===== config.mk =====
export PLATFORM = ihp-sg13g2
export DESIGN_NAME = wm_apb_loader
export DESIGN_NICKNAME = d
export VERILOG_FILES = /design/src/rtl/wm_pkg.sv /design/src/rtl/wm_addr_decode.sv /design/src/rtl/wm_apb_loader.sv
export SDC_FILE = /design/constraint.sdc
export NUM_CORES = 1
export LEC_CHECK = 0
export ABC_AREA = 1
export BUFFER_PORTS_ARGS = -buffer_cell sg13g2_buf_1
export CORE_MARGIN = 20
export CORE_UTILIZATION = 40
export CTS_BUF_LIST = sg13g2_buf_16
export DETAILED_ROUTE_END_ITERATION = 8
export HOLD_SLACK_MARGIN = 0.15
export PLACE_DENSITY = 0.63
export SYNTH_ARGS = -nofsm -noshare
export SYNTH_HDL_FRONTEND = slang
export SYNTH_SLANG_ARGS = --single-unit

===== constraint.sdc =====
create_clock -name clk -period 3.9 [get_ports clk]
set_input_delay 0.78 -clock clk [delete_from_list [all_inputs] [get_ports clk]]
set_output_delay 0.78 -clock clk [all_outputs]
set_load 0.05 [all_outputs]

===== src/rtl/wm_pkg.sv =====
// Shared constants, FSM states and decode payload for the watermark APB loader.
package wm_pkg;

   localparam int unsigned AMBA_WORD       = 16;
   localparam int unsigned AMBA_ADDR_DEPTH = 20;
   localparam int unsigned PADDR_W         = AMBA_ADDR_DEPTH + 1;
   localparam int unsigned DATA_DEPTH      = 8;
   localparam int unsigned SIDE_W          = 10;
   localparam int unsigned SQ_W            = 20;
   // Wide enough for PADDR and for np_sq + nw_sq without overflow.
   localparam int unsigned SPAN_W          = 22;
   localparam int unsigned CFG_W           = 18;

   localparam int unsigned ADDR_CTRL   = 0;
   localparam int unsigned ADDR_IWHITE = 1;
   localparam int unsigned ADDR_NP     = 2;
   localparam int unsigned ADDR_NW     = 3;
   localparam int unsigned ADDR_M      = 4;
   localparam int unsigned ADDR_BTHR   = 5;
   localparam int unsigned ADDR_AMIN   = 6;
   localparam int unsigned ADDR_AMAX   = 7;
   localparam int unsigned ADDR_BMIN   = 8;
   localparam int unsigned ADDR_BMAX   = 9;
   localparam int unsigned IMG_BASE    = 10;
   localparam int unsigned MAX_IMG     = 720;

   localparam int unsigned CTRL_START  = 0;
   localparam int unsigned CTRL_CLRERR = 1;

   typedef enum logic {
      ST_IDLE = 1'b0,
      ST_RUN  = 1'b1
   } state_t;

   typedef struct packed {
      logic                       is_ctrl;
      logic                       is_param;
      logic                       is_prim;
      logic                       is_wm;
      logic                       is_oob;
      logic [AMBA_ADDR_DEPTH-1:0] bank_addr;
   } dec_t;

endpackage


===== src/rtl/wm_addr_decode.sv =====
// Flat address map decode: CTRL, parameter window, primary bank, watermark bank, out of range.
module wm_addr_decode
   import wm_pkg::*;
(
   input  logic [PADDR_W-1:0] i_paddr,
   input  logic [SQ_W-1:0]    i_np_sq,
   input  logic [SQ_W-1:0]    i_nw_sq,
   output dec_t               o_dec
);

   logic [SPAN_W-1:0] w_off;
   logic [SPAN_W-1:0] w_prim_end;
   logic [SPAN_W-1:0] w_img_end;
   logic              w_is_ctrl;
   logic              w_is_img;
   logic              w_in_prim;
   logic              w_in_wm;

   always_comb begin
      w_off      = SPAN_W'(i_paddr) - SPAN_W'(IMG_BASE);
      w_prim_end = SPAN_W'(i_np_sq);
      w_img_end  = SPAN_W'(i_np_sq) + SPAN_W'(i_nw_sq);
      w_is_ctrl  = (i_paddr == PADDR_W'(ADDR_CTRL));
      w_is_img   = (SPAN_W'(i_paddr) >= SPAN_W'(IMG_BASE));
      w_in_prim  = w_is_img && (w_off < w_prim_end);
      w_in_wm    = w_is_img && !w_in_prim && (w_off < w_img_end);
   end

   always_comb begin
      o_dec           = '0;
      o_dec.is_ctrl   = w_is_ctrl;
      o_dec.is_param  = !w_is_img && !w_is_ctrl;
      o_dec.is_prim   = w_in_prim;
      o_dec.is_wm     = w_in_wm;
      o_dec.is_oob    = w_is_img && !w_in_prim && !w_in_wm;
      o_dec.bank_addr = w_in_wm ? AMBA_ADDR_DEPTH'(w_off - w_prim_end)
                                : AMBA_ADDR_DEPTH'(w_off);
   end

endmodule


===== src/rtl/wm_apb_loader.sv =====
// APB slave loader: parameter registers, image-bank write ports, engine start/busy tracking.
module wm_apb_loader
   import wm_pkg::*;
(
   input  logic                       clk,
   input  logic                       rst,
   input  logic                       PSEL,
   input  logic                       PENABLE,
   input  logic                       PWRITE,
   input  logic [PADDR_W-1:0]         PADDR,
   input  logic [AMBA_WORD-1:0]       PWDATA,
   output logic [AMBA_WORD-1:0]       PRDATA,
   input  logic                       Image_Done,
   output logic [SIDE_W-1:0]          Np,
   output logic [SIDE_W-1:0]          Nw,
   output logic [DATA_DEPTH-1:0]      Iwhite,
   output logic [DATA_DEPTH-1:0]      M,
   output logic [DATA_DEPTH-1:0]      Bthr,
   output logic [DATA_DEPTH-1:0]      Amin,
   output logic [DATA_DEPTH-1:0]      Amax,
   output logic [DATA_DEPTH-1:0]      Bmin,
   output logic [DATA_DEPTH-1:0]      Bmax,
   output logic                       prim_we,
   output logic                       wm_we,
   output logic [AMBA_ADDR_DEPTH-1:0] bank_addr,
   output logic [DATA_DEPTH-1:0]      bank_wdata,
   output logic                       start,
   output logic                       busy
);

   state_t                     r_state, w_next;
   logic [SIDE_W-1:0]          r_np, r_nw;
   logic [SQ_W-1:0]            r_np_sq, r_nw_sq;
   logic [DATA_DEPTH-1:0]      r_iwhite, r_m, r_bthr, r_amin, r_amax, r_bmin, r_bmax;
   logic                       r_prim_we, r_wm_we, r_start, r_busy, r_err;
   logic [AMBA_ADDR_DEPTH-1:0] r_bank_addr;
   logic [DATA_DEPTH-1:0]      r_bank_wdata;

   dec_t w_dec;
   logic w_wr, w_rd, w_busy, w_ld, w_ctrl_wr, w_start_req, w_cfg_ok, w_start;
   logic w_err_set, w_err_clr, w_unused;

   wm_addr_decode u_dec (
      .i_paddr (PADDR),
      .i_np_sq (r_np_sq),
      .i_nw_sq (r_nw_sq),
      .o_dec   (w_dec)
   );

   // Nw*M == Np with M != 0 is the same test as Np%M == 0 && Nw == Np/M.
   always_comb begin
      w_wr        = PSEL && PENABLE && PWRITE;
      w_rd        = PSEL && PENABLE && !PWRITE;
      w_busy      = (r_state == ST_RUN);
      w_ld        = w_wr && !w_busy;
      w_ctrl_wr   = w_wr && w_dec.is_ctrl;
      w_start_req = w_ctrl_wr && PWDATA[CTRL_START] && (r_state == ST_IDLE);
      w_cfg_ok    = (r_m != '0) && ((CFG_W'(r_nw) * CFG_W'(r_m)) == CFG_W'(r_np));
      w_err_set   = (w_start_req && !w_cfg_ok) || (w_ld && w_dec.is_oob);
      w_err_clr   = w_ctrl_wr && PWDATA[CTRL_CLRERR];
      w_unused    = ^PWDATA[AMBA_WORD-1:SIDE_W];
   end

   // Engine FSM; a concurrent Image_Done wins over a start request.
   always_comb begin
      w_next  = r_state;
      w_start = 1'b0;
      case (r_state)
         ST_IDLE: begin
            if (w_start_req && w_cfg_ok && !Image_Done) begin
               w_next  = ST_RUN;
               w_start = 1'b1;
            end
         end
         ST_RUN: begin
            if (Image_Done) w_next = ST_IDLE;
         end
         default: w_next = ST_IDLE;
      endcase
   end

   always_ff @(posedge clk or negedge rst) begin
      if (!rst) begin
         r_state      <= ST_IDLE;
         r_busy       <= 1'b0;
         r_start      <= 1'b0;
         r_err        <= 1'b0;
         r_np         <= '0;
         r_nw         <= '0;
         r_np_sq      <= '0;
         r_nw_sq      <= '0;
         r_iwhite     <= '0;
         r_m          <= '0;
         r_bthr       <= '0;
         r_amin       <= '0;
         r_amax       <= '0;
         r_bmin       <= '0;
         r_bmax       <= '0;
         r_prim_we    <= 1'b0;
         r_wm_we      <= 1'b0;
         r_bank_addr  <= '0;
         r_bank_wdata <= '0;
      end else begin
         r_state   <= w_next;
         r_busy    <= (w_next == ST_RUN);
         r_start   <= w_start;
         r_err     <= w_err_set ? 1'b1 : (w_err_clr ? 1'b0 : r_err);
         r_prim_we <= w_ld && w_dec.is_prim;
         r_wm_we   <= w_ld && w_dec.is_wm;
         if (w_ld && (w_dec.is_prim || w_dec.is_wm)) begin
            r_bank_addr  <= w_dec.bank_addr;
            r_bank_wdata <= PWDATA[DATA_DEPTH-1:0];
         end
         // Side-length writes preload their squares so the next access decodes against them.
         if (w_ld && w_dec.is_param) begin
            case (PADDR[3:0])
               4'(ADDR_IWHITE): r_iwhite <= PWDATA[DATA_DEPTH-1:0];
               4'(ADDR_NP): begin
                  r_np    <= PWDATA[SIDE_W-1:0];
                  r_np_sq <= SQ_W'(PWDATA[SIDE_W-1:0]) * SQ_W'(PWDATA[SIDE_W-1:0]);
               end
               4'(ADDR_NW): begin
                  r_nw    <= PWDATA[SIDE_W-1:0];
                  r_nw_sq <= SQ_W'(PWDATA[SIDE_W-1:0]) * SQ_W'(PWDATA[SIDE_W-1:0]);
               end
               4'(ADDR_M):    r_m    <= PWDATA[DATA_DEPTH-1:0];
               4'(ADDR_BTHR): r_bthr <= PWDATA[DATA_DEPTH-1:0];
               4'(ADDR_AMIN): r_amin <= PWDATA[DATA_DEPTH-1:0];
               4'(ADDR_AMAX): r_amax <= PWDATA[DATA_DEPTH-1:0];
               4'(ADDR_BMIN): r_bmin <= PWDATA[DATA_DEPTH-1:0];
               4'(ADDR_BMAX): r_bmax <= PWDATA[DATA_DEPTH-1:0];
               default: ;
            endcase
         end
      end
   end

   // Read data is combinational within the access cycle.
   always_comb begin
      PRDATA = '0;
      if (w_rd && w_dec.is_ctrl) begin
         PRDATA = AMBA_WORD'({r_err, Image_Done, r_busy});
      end else if (w_rd && w_dec.is_param) begin
         case (PADDR[3:0])
            4'(ADDR_IWHITE): PRDATA = AMBA_WORD'(r_iwhite);
            4'(ADDR_NP):     PRDATA = AMBA_WORD'(r_np);
            4'(ADDR_NW):     PRDATA = AMBA_WORD'(r_nw);
            4'(ADDR_M):      PRDATA = AMBA_WORD'(r_m);
            4'(ADDR_BTHR):   PRDATA = AMBA_WORD'(r_bthr);
            4'(ADDR_AMIN):   PRDATA = AMBA_WORD'(r_amin);
            4'(ADDR_AMAX):   PRDATA = AMBA_WORD'(r_amax);
            4'(ADDR_BMIN):   PRDATA = AMBA_WORD'(r_bmin);
            4'(ADDR_BMAX):   PRDATA = AMBA_WORD'(r_bmax);
            default:         PRDATA = '0;
         endcase
      end
   end

   assign Np         = r_np;
   assign Nw         = r_nw;
   assign Iwhite     = r_iwhite;
   assign M          = r_m;
   assign Bthr       = r_bthr;
   assign Amin       = r_amin;
   assign Amax       = r_amax;
   assign Bmin       = r_bmin;
   assign Bmax       = r_bmax;
   assign prim_we    = r_prim_we;
   assign wm_we      = r_wm_we;
   assign bank_addr  = r_bank_addr;
   assign bank_wdata = r_bank_wdata;
   assign start      = r_start;
   assign busy       = r_busy;

endmodule

# == Word-level counts from Yosys, hierarchy flattened ==
# Cells that the tools add are included.
# classes
mul,2
n_lt_le_gt_ge,3
bitwise_logic,1
eq_ne,10
muxes,10
n_reduce_logical,46
add_sub_neg,3
# op_table
op,count
$pmux 10 s9,1
$mux 16,2
$logic_and 1x1->1,24
$lt 22x20->1,1
$lt 22x21->1,1
$sub 21x4->22 const B,1
$add 20x20->21,1
$ge 21x4->1 const B,1
$logic_not 21->1,1
$mul 10x10->20,1
$mux 20,1
$sub 20x20->20,1
$eq 18x10->1,1
$mul 10x8->18,1
$reduce_and 2->1,9
$eq 4x3->1 const B,4
$eq 4x2->1 const B,2
$eq 4x4->1 const B,2
$logic_not 1->1,8
$reduce_bool 8->1,1
$mux 1,5
$eq 4x1->1 const B,1
$logic_or 1x1->1,2
$pmux 1 s2,1
other kinds (2),2
# totals
in_bits,43
output_inout_bits,124
register_bits,149
wordCells,93

# == Logic depth before layout (Yosys ltp) ==
# Gate-level depths: netlist (run 1).
# logic_depth
ltp_word,11
mapped_depth,33
depth_no_buf,32

# == Modules after synthesis ==
# A second synthesis (run 1) with hierarchy kept.
# unflattened
cells_unflattened,2242
hier_area_um2,25943.0
# modules_own_cells
mod,instances,cells_per_inst,area_per_inst_um2
wm_apb_loader,1,1652,20953.4
wm_addr_decode,1,590,4989.5

# == Worst setup path before layout (run 1) ==
# Ideal clock, no wire load.
# synth_path
path_kind,input-to-output
from,in PADDR[2]
to,out PRDATA[3]
path_buffers,2
slack_ns,0.701
arrival_time_ns,2.419
stages,19
cell_sequence,buf_4 -> nor2_2 -> nor2_1 -> nor2_2 -> inv_1 -> nor2_2 -> inv_1 -> nor2_1 -> inv_1 -> nor2_2 -> inv_1 -> nor3_1 -> inv_1 -> nor2_2 -> inv_2 -> nor2_1 -> nand3_1 -> buf_1 -> a21oi_1
# synth_via
elab_chain_cells,6
elab_cells_between_ends,19
classes_between,order compare: 1; eq/ne: 9; mux: 3; reduce/logical: 6
# synth_lines
element,line,rtl
start: declaration,wm_apb_loader.sv:10,"input logic [PADDR_W-1:0] PADDR,"
$ge 21x4->1 or $logic_not 21->1 (tied branches),"wm_addr_decode.sv:24, wm_addr_decode.sv:23",
$logic_not 1->1,wm_addr_decode.sv:32,o_dec.is_param = !w_is_img && !w_is_ctrl;
$logic_and 1x1->1,wm_addr_decode.sv:32,
$logic_and 1x1->1,wm_apb_loader.sv:143,end else if (w_rd && w_dec.is_param) begin
$mux 16,wm_apb_loader.sv:143,
$mux 16 (*),wm_apb_loader.sv:141,if (w_rd && w_dec.is_ctrl) begin
end: declaration,wm_apb_loader.sv:12,"output logic [AMBA_WORD-1:0] PRDATA,"
# Mark *: on every way between the ends. The rest lies on a longest branch, timed or not.

# == Final worst setup path (run 1) ==
# layout_path
from,in PADDR[1]
to,out PRDATA[7]
# The elaborated chain is that of the path after synthesis.

==> results.sh, run 1 <==
export IMPL_fmax_ghz=0.272
export IMPL_yosysTopAreaCell="dfrbpq_1"
export IMPL_drv_cap=0
export IMPL_crit_fanout=7
export IMPL_viasPerCell=5.82
export IMPL_drv_fanout=1
export IMPL_tightest_slew_ns=0.510
export IMPL_grt_pass1_vias=13655
export IMPL_wl_metal2_um=31000
export IMPL_synth_ff_type="dfrbpq_1"
export IMPL_top_layer="Metal4"
export IMPL_setup_violations=0
export IMPL_cts_clk_slew_worst_paths_ns=0.02
export IMPL_fp_dieH_um=290
export IMPL_dieArea_mm2=0.0840
export IMPL_detail_route_antenna_nets=0
export IMPL_synth_area_leaders="dfrbpq_1, nand2_1, xnor2_1"
export IMPL_avgRoutedWirePerCell_um=25.0
export IMPL_grt_max_degree=17
export IMPL_synth_top_area_share_pct=28.5
export IMPL_cts_root_buffer="buf_16"
export IMPL_ys_seq_area_share_pct=28.5
export IMPL_cts_buffers=49
export IMPL_skew_ns=0.00936
export IMPL_taps=0
export IMPL_routed_wl_metal3_um=26700
export IMPL_dpl_hpwl_um=50000
export IMPL_ir_worst_vdd_v=0.00534
export IMPL_cts_tree="done"
export IMPL_hold_buffers=0
export IMPL_worst_slack_ns=0.224
export IMPL_overflow=0
export IMPL_synth_area_mm2=0.0250
export IMPL_antenna_found_initial=0
export IMPL_start_util_pct=40.7
export IMPL_cts_sinks=145
export IMPL_hold_viol=0
export IMPL_gp_congestion=0.519
export IMPL_final_fill_count=3862
export IMPL_worstSetupPathType="in2out"
export IMPL_wl_um=59700
export IMPL_r2r_slack_ns=0.79
export IMPL_slew_headroom_pct=79.7
export IMPL_place_ws_ns=0.206
export IMPL_hold_start="bank_addr[11]"
export IMPL_finalSetupTns_ns=0
export IMPL_hold_path_class="reg2reg"
export IMPL_cp_start_kind="input pin"
export IMPL_io_pins=167
export IMPL_drive_above_1_share_pct=5.56
export IMPL_slew_violations=0
export IMPL_finalCritPeriodShare_pct=94.3
export IMPL_multiInputGateArea_mm2=0.0153
export IMPL_grt_usage_pct=9.20
export IMPL_outcome="finished with violations"
export IMPL_post_cts_setup_buffers=0
export IMPL_whs_path_depth=2
export IMPL_seqCellArea_mm2=0.00710
export IMPL_drc=0
export IMPL_hold_path_end="bank_addr[11]"
export IMPL_metal4_length_um=1960
export IMPL_yosysUniqueCellTypes=36
export IMPL_std_cell_rows=65
export IMPL_ys_ff_latch=145
export IMPL_worstSetupEndpointType="output pin"
export IMPL_initialDrtViolationCount=748
export IMPL_synth_cells=2168
export IMPL_avgSynthCellArea_um2=11.5
export IMPL_power_density_mw_per_mm2=195
export IMPL_cp_arrival_ns=2.90
export IMPL_violations="fanout limit"
export IMPL_post_route_min_period_ns=3.68
export IMPL_grt_pass1_wl_um=91600
export IMPL_h_tree_depth=5
export IMPL_nets=2421
export IMPL_clockBufferDepth=3
export IMPL_die_w_um=290
export IMPL_reg2reg_to="r_err"
export IMPL_synth_warnings=1
export IMPL_vias=13913
export IMPL_diodes=0
export IMPL_io_buffers=154
export IMPL_syn2layout_area_growth_pct=13.1
export IMPL_critical_path_required_ns=3.12
export IMPL_dr_pass1_iters=5
export IMPL_r2r_start="Nw[0]"
export IMPL_insertion_delay_ns=0.30
export IMPL_core_mm2=0.0613
export IMPL_finalCoreUtilization_pct=46.1
export IMPL_rsz0062_at_grt="no"
export IMPL_p_leak_nw=2200
export IMPL_r2r_cells=22
## routing by layer
layer / GRT usage, % / up-vias
Metal1: - / 7341
Metal2: 22.6 / 6270
Metal3: 14.9 / 302
Metal4: 0.0509 / 0
Metal5: 0 / -
## registers in the layout, indices dropped and copies added, names as in the netlist
name / count
Amax: 8
Iwhite: 8
r_nw_sq: 18
Amin: 8
bank_addr: 20
Bmin: 8
Bthr: 8
start: 1
r_np_sq: 18
bank_wdata: 8
Nw: 10
wm_we: 1
r_err: 1
Bmax: 8
prim_we: 1
M: 8
busy: 1
Np: 10
## stage by stage
| stage | power [mW] | instance area (um2) | hold WS (ns) | instances |
|---|---|---|---|---|
| floorplan | 2.82 | 25000 | 0.276 | 2173 |
| global placement | 3.01 | 25900 | 0.281 | 2327 |
| detailed placement | 3.04 | 25900 | 0.282 | 2327 |
| CTS | 5.51 | 28200 | 0.288 | 2391 |
| global route | 5.70 | 28200 | 0.297 | 2391 |
| finish | 5.51 | 28200 | 0.287 | 2391 |
## layout by cell type (no fill, tap or decap)
cell type | synthesis | layout
nor2_2 | 11 | 11
nand2b_2 | 1 | 1
a21o_1 | 4 | 4
nand2b_1 | 59 | 59
inv_4 | 4 | 4
or2_1 | 6 | 6
nand2_2 | 43 | 43
xor2_1 | 73 | 73
a221oi_1 | 7 | 7
nand3b_1 | 7 | 7
a22oi_1 | 34 | 34
buf_8 | 9 | 10
inv_1 | 231 | 246
a21oi_1 | 120 | 119
nor3_1 | 11 | 11
a21oi_2 | 5 | 6
nand4_1 | 11 | 11
o21ai_1 | 133 | 133
nor2b_2 | 1 | 1
nor2b_1 | 33 | 33
dfrbpq_1 | 145 | 145
tielo | 1 | 6
nor2_1 | 221 | 221
buf_2 | 19 | 3
buf_1 | 85 | 265
xnor2_1 | 159 | 159
and3_1 | 2 | 2
inv_8 | 1 | 1
buf_16 | 3 | 49
and2_1 | 20 | 20
nand2_1 | 540 | 540
or4_1 | 1 | 1
inv_2 | 4 | 4
nor4_1 | 13 | 13
nand3_1 | 143 | 143
## timing repair
action,4_1_cts,5_1_grt
setup endpoints to repair,0,1
gates resized for setup,0,1
endpoints found under the hold margin,0,0
## logic make-up after synthesis
group	count (synthesis)	share of synthesized area [%]
AO/OA/AOI/OAI	303	11.6
XOR/XNOR	232	13.5
buffers and inverters	364	10.4
flip-flops	145	28.5
other	1	0.0291
AND/OR/NAND/NOR	1123	36.0
## cell usage after synthesis, types with 13 or more instances
cell      instances
nand2_2          43
xor2_1           73
buf_1            85
inv_1           231
a22oi_1          34
nor2_1          221
buf_2            19
dfrbpq_1        145
nand2_1         540
xnor2_1         159
nand2b_1         59
and2_1           20
nand3_1         143
a21oi_1         120
nor4_1           13
nor2b_1          33
o21ai_1         133
## report_power, final
group          switching [mW]  total, mW  internal, mW
Clock                   0.652       2.48          1.83
Combinational           0.646      0.965         0.319
Sequential             0.0103       2.06          2.05
## worst max-delay path by stage
stage                     startpoint          end  slack [ns]  cells after the start
after floorplan             PADDR[2]    PRDATA[3]        0.70                     19
after global placement     PWDATA[9]  r_nw_sq[18]        0.26                     27
after detailed placement    PADDR[1]    PRDATA[3]        0.21                     20
after CTS                   PADDR[1]    PRDATA[3]        0.20                     20
after global routing        PADDR[1]    PRDATA[8]       0.004                     20
final                       PADDR[1]    PRDATA[7]        0.22                     20
## worst max-delay path: stages
cell	delay [ns]
buf_1	0.15
nor2_2	0.11
nor2_1	0.12
nor2_2	0.11
inv_1	0.06
nor2_2	0.07
inv_1	0.04
nor2_1	0.09
inv_1	0.09
nor2_2	0.08
inv_1	0.06
nor3_1	0.11
inv_1	0.07
nor2_2	0.08
inv_2	0.06
nor2_1	0.09
nand3_1	0.15
buf_1	0.22
nor2_1	0.20
buf_8	0.14
## area by class of cell
cell class | count | area share (%)
sequential | 145 | 25.1
clock buffer | 49 | 7.87
multi-input combinational | 1658 | 54.0
clock inverter | 15 | 0.289
timing repair buffer | 278 | 7.74
tie | 6 | 0.154
inverter | 240 | 4.77
(Power assumes the default switching activity.)
==> inputs of run 2 (changes only) <==
Settings changed: CTS_BUF_LIST sg13g2_buf_16 to sg13g2_buf_4 sg13g2_buf_8 sg13g2_buf_16.
==> run 2 against run 1 <==
Effect of this change: the flow still finishes with violations (fanout limit); first-iteration DRC count decreased by 9.1%; sequential share of layout area increased by 0.66 points; final area decreased by 2.5%; clock-buffer cell count unchanged; sequential cell count unchanged; total power decreased by 13%; critical path depth unchanged; critical endpoint is now PRDATA[8]; largest power group is now registers.
==> results.sh, run 2 (synthesis results as in run 1) <==
export IMPL_initialDrtViolationCount=680
export IMPL_cts_tree="done"
export IMPL_postPlaceCellArea_mm2=0.0259
export IMPL_dieArea_mm2=0.0840
export IMPL_wl_metal2_um=30500
export IMPL_hold_buffers=0
export IMPL_grt_pass1_vias=13646
export IMPL_multiInputGateArea_mm2=0.0153
export IMPL_drv_fanout=1
export IMPL_clockBufferDepth=3
export IMPL_worstSetupPathType="in2out"
export IMPL_place_ws_ns=0.206
export IMPL_detail_route_antenna_nets=0
export IMPL_final_cells=2391
export IMPL_r2r_cells=22
export IMPL_drv_cap=0
export IMPL_hold_start="bank_addr[7]"
export IMPL_final_fill_count=3926
export IMPL_post_route_min_period_ns=3.70
export IMPL_avgRoutedWirePerCell_um=24.8
export IMPL_fp_dieH_um=290
export IMPL_crit_fanout=7
export IMPL_nets=2421
export IMPL_layout_common_cells="nand2_1, buf_1, inv_1"
export IMPL_metal4_length_um=2130
export IMPL_cts_buffers=49
export IMPL_cts_root_buffer="buf_8"
export IMPL_hold_path_end="bank_addr[7]"
export IMPL_io_pins=167
export IMPL_syn2layout_area_growth_pct=10.3
export IMPL_rsz0062_at_grt="no"
export IMPL_post_cts_resized=0
export IMPL_cts_sinks=145
export IMPL_std_cell_rows=65
export IMPL_finalCritPeriodShare_pct=94.8
export IMPL_layout_commonest_cell="nand2_1"
export IMPL_fmax_ghz=0.271
export IMPL_worst_slack_ns=0.204
export IMPL_r2r_start="Nw[0]"
export IMPL_die_w_um=290
export IMPL_p_leak_nw=2220
export IMPL_grt_usage_pct=9.11
export IMPL_slew_headroom_pct=78.8
export IMPL_critical_path_required_ns=3.12
export IMPL_dr_pass1_iters=7
export IMPL_cp_arrival_ns=2.92
export IMPL_largest_reg_flops=20
export IMPL_post_cts_setup_buffers=0
export IMPL_insertion_delay_ns=0.38
export IMPL_hold_viol=0
export IMPL_power_mw=4.79
export IMPL_wl_um=59300
export IMPL_skew_ns=0.00975
export IMPL_setup_violations=0
export IMPL_diodes=0
export IMPL_design_area_mm2=0.0275
export IMPL_whs_path_depth=2
export IMPL_routed_wl_metal3_um=26700
export IMPL_reg2reg_to="r_err"
export IMPL_io_buffers=154
export IMPL_taps=0
export IMPL_worstSetupEndpointType="output pin"
export IMPL_finalCoreUtilization_pct=44.9
export IMPL_grt_max_degree=17
export IMPL_slew_violations=0
export IMPL_dpl_hpwl_um=50000
export IMPL_start_util_pct=40.7
export IMPL_seqCellArea_mm2=0.00710
export IMPL_power_density_mw_per_mm2=174
export IMPL_core_mm2=0.0613
export IMPL_ir_worst_vdd_v=0.00860
export IMPL_r2r_slack_ns=0.79
export IMPL_outcome="finished with violations"
export IMPL_grt_pass1_wl_um=91000
export IMPL_h_tree_depth=5
export IMPL_drive_above_1_share_pct=5.56
export IMPL_hold_path_class="reg2reg"
export IMPL_finalSetupTns_ns=0
export IMPL_drc=0
export IMPL_overflow=0
export IMPL_gp_congestion=0.519
export IMPL_violations="fanout limit"
export IMPL_cp_start_kind="input pin"
export IMPL_antenna_found_initial=0
export IMPL_vias=13910
export IMPL_viasPerCell=5.82
export IMPL_cts_clk_slew_worst_paths_ns=0.02
export IMPL_dp_cells=2327
export IMPL_tightest_slew_ns=0.531
export IMPL_whs_ns=0.287
==> run 2: per-layer routing <==
layer   GRT usage (%)  share of wire [%]  vias up
Metal1              -                  -     7333
Metal2           22.2                 51     6252
Metal3           14.9                 45      322
Metal4         0.0611                3.6        3
Metal5              0              0.035        -
==> run 2: cell type report <==
cell class | count | area share [%]
Timing Repair Buffer | 278 | 7.94
Sequential cell | 145 | 25.8
Clock inverter | 15 | 0.297
Inverter | 240 | 4.90
Clock buffer | 49 | 5.46
Multi-Input combinational cell | 1658 | 55.4
Tie cell | 6 | 0.158
==> run 2: worst max path at each step <==
stage | start | to
detailed placement | PADDR[1] | PRDATA[3]
global route | PADDR[1] | PRDATA[8]
finish | PADDR[1] | PRDATA[8]
floorplan | PADDR[2] | PRDATA[3]
global placement | PWDATA[9] | r_nw_sq[18]
CTS | PADDR[1] | PRDATA[3]
==> run 2: power breakdown <==
part           total, mW  switching, mW  internal, mW
Clock               1.77          0.537          1.23
Combinational      0.965          0.646         0.319
Sequential          2.06         0.0104          2.05
==> run 2: worst max-delay path, stage by stage <==
cell	delay (ns)
buf_1	0.16
nor2_2	0.11
nor2_1	0.12
nor2_2	0.11
inv_1	0.06
nor2_2	0.07
inv_1	0.04
nor2_1	0.09
inv_1	0.09
nor2_2	0.08
inv_1	0.06
nor3_1	0.11
inv_1	0.07
nor2_2	0.08
inv_2	0.06
nor2_1	0.10
nand3_1	0.14
buf_1	0.21
nor2_1	0.23
buf_8	0.15
==> inputs of run 3 (changes only) <==
Settings changed: BUFFER_PORTS_ARGS -buffer_cell sg13g2_buf_1 to unset, DONT_BUFFER_PORTS set to 1, PLACE_DENSITY 0.63 to 0.6.
==> run 3 against run 2 <==
Effect of this change: the flow still finishes with violations (fanout limit); total power down 1.3%; clock power about the same; routed wire length down 1.0%; maximum frequency up 1.8%; worst hold slack better by 0.013 ns; combinational power down 15%; clock-buffer cell count unchanged; critical endpoint is now PRDATA[3]; highest routed layer unchanged.
==> results.sh, run 3 (synthesis results as in run 1) <==
export IMPL_outcome="finished with violations"
export IMPL_violations="fanout limit"
export IMPL_gp_congestion=0.518
export IMPL_drc=0
export IMPL_cts_tree="done"
export IMPL_h_tree_depth=5
export IMPL_cts_buffers=49
export IMPL_diodes=0
export IMPL_tightest_slew_ns=0.477
export IMPL_core_mm2=0.0613
export IMPL_grt_usage_pct=9.04
export IMPL_detail_route_antenna_nets=0
export IMPL_final_fill_count=3993
export IMPL_viasPerCell=6.11
export IMPL_dpl_hpwl_um=47800
export IMPL_largest_reg_flops=20
export IMPL_p_seq_share_pct=44.8
export IMPL_syn2layout_area_growth_pct=4.53
export IMPL_whs_ns=0.301
export IMPL_hold_path_end="r_nw_sq[4]"
export IMPL_hold_viol=0
export IMPL_initialDrtViolationCount=784
export IMPL_finalCritPeriodShare_pct=93.1
export IMPL_finalSetupTns_ns=0
export IMPL_grt_max_degree=146
export IMPL_r2r_slack_ns=0.85
export IMPL_internal_power_mw=3.57
export IMPL_start_util_pct=40.7
export IMPL_grt_pass1_vias=12769
export IMPL_rsz0062_at_grt="no"
export IMPL_power_frac_comb_pct=17.5
export IMPL_cp_start_kind="input pin"
export IMPL_avgRoutedWirePerCell_um=26.6
export IMPL_die_w_um=290
export IMPL_grt_pass1_wl_um=88900
export IMPL_antenna_found_initial=0
export IMPL_worstSetupEndpointType="output pin"
export IMPL_layout_commonest_cell="nand2_1"
export IMPL_layout_common_cells="nand2_1, inv_1, nor2_1"
export IMPL_skew_ns=0.0129
export IMPL_wl_um=58700
export IMPL_fmax_ghz=0.275
export IMPL_drive_above_1_share_pct=5.93
export IMPL_drv_fanout=1
export IMPL_switchingPower_mw=1.15
export IMPL_io_buffers=0
export IMPL_ir_worst_vdd_v=0.00433
export IMPL_cp_arrival_ns=2.85
export IMPL_cts_sinks=145
export IMPL_p_sw_share_pct=24.3
export IMPL_overflow=0
export IMPL_metal4_length_um=2440
export IMPL_post_cts_setup_buffers=0
export IMPL_vias=13495
export IMPL_p_clk_share_pct=37.7
export IMPL_worstSetupPathType="in2out"
export IMPL_critical_path_required_ns=3.12
export IMPL_wl_metal2_um=29700
export IMPL_hold_path_class="reg2reg"
export IMPL_reg2reg_to="r_err"
export IMPL_whs_path_depth=2
export IMPL_drv_cap=0
export IMPL_hold_buffers=0
export IMPL_setup_violations=0
export IMPL_slew_violations=0
export IMPL_cts_clk_slew_worst_paths_ns=0.03
export IMPL_taps=0
export IMPL_cts_root_buffer="buf_8"
export IMPL_slew_headroom_pct=81.0
export IMPL_crit_fanout=6
export IMPL_startpoint="PADDR[2]"
export IMPL_fp_dieH_um=290
export IMPL_postPlaceCellArea_mm2=0.0245
export IMPL_insertion_delay_ns=0.38
export IMPL_dieArea_mm2=0.0840
export IMPL_std_cell_rows=65
export IMPL_r2r_cells=19
export IMPL_r2r_start="Nw[2]"
export IMPL_io_pins=167
export IMPL_hold_start="r_nw_sq[4]"
export IMPL_dp_cells=2145
export IMPL_p_leak_nw=2290
export IMPL_dr_pass1_iters=5
export IMPL_worst_slack_ns=0.270
export IMPL_power_density_mw_per_mm2=181
export IMPL_clockBufferDepth=3
export IMPL_routed_wl_metal3_um=26500
export IMPL_post_cts_resized=0
export IMPL_nets=2239
export IMPL_place_ws_ns=0.315
export IMPL_design_area_mm2=0.0261
export IMPL_final_cells=2209
export IMPL_post_route_min_period_ns=3.63
run 3: cell types whose count changed in the layout (fill, tap and decap cells not counted), sizes merged:
| cell | change |
|---|---|
| buf | -182 |
run 3: worst max-delay path by stage:
| stage | cells past startpoint | end |
|---|---|---|
| finish | 18 | PRDATA[3] |
| floorplan | 19 | PRDATA[3] |
| global route | 18 | PRDATA[3] |
| global placement | 18 | PRDATA[3] |
| detailed placement | 18 | PRDATA[3] |
| CTS | 18 | PRDATA[3] |
run 3: metrics by stage:
stage	total power, mW	util [%]
final	4.72	42.6
after global routing	4.92	42.6
after CTS	4.74	42.6
after detailed placement	2.96	40.0
after global placement	2.94	40.0
after floorplan	2.82	-
run 3: critical path: stages:
cell     delay, ns
nor2_2        0.07
nor2_1        0.11
nor2_2        0.11
inv_1         0.05
nor2_2        0.08
inv_1         0.04
nor2_1        0.09
inv_1         0.08
nor2_2        0.07
inv_1         0.05
nor3_1        0.09
inv_1         0.07
nor2_2        0.08
inv_2         0.06
nor2_1        0.08
nand3_1       0.39
a21oi_1       0.31
buf_2         0.22
run 3: power groups by stage:
stage               clock network, mW  registers, mW  logic [mW]
CTS                              1.79           2.12       0.829
global placement                    0           2.14       0.807
floorplan                           0           2.13       0.695
detailed placement                  0           2.14       0.827
global route                     1.86           2.12       0.940
finish                           1.78           2.12       0.825
run 3: layer usage:
metal | vias up | share of wire, % | global-route usage, %
Metal1 | 6974 | - | -
Metal5 | - | 0.11 | 0
Metal4 | 11 | 4.1 | 0.143
Metal3 | 345 | 45 | 14.6
Metal2 | 6165 | 51 | 22.2
run 3: cell type report:
cell class,instances,area [um2],share of cell area (%)
Clock buffer,49,1500,5.76
Clock inverter,15,81.6,0.313
Inverter,240,1350,5.17
Multi-Input combinational cell,1658,15300,58.5
Sequential cell,145,7100,27.2
Tie cell,6,43.5,0.167
Timing Repair Buffer,96,762,2.92
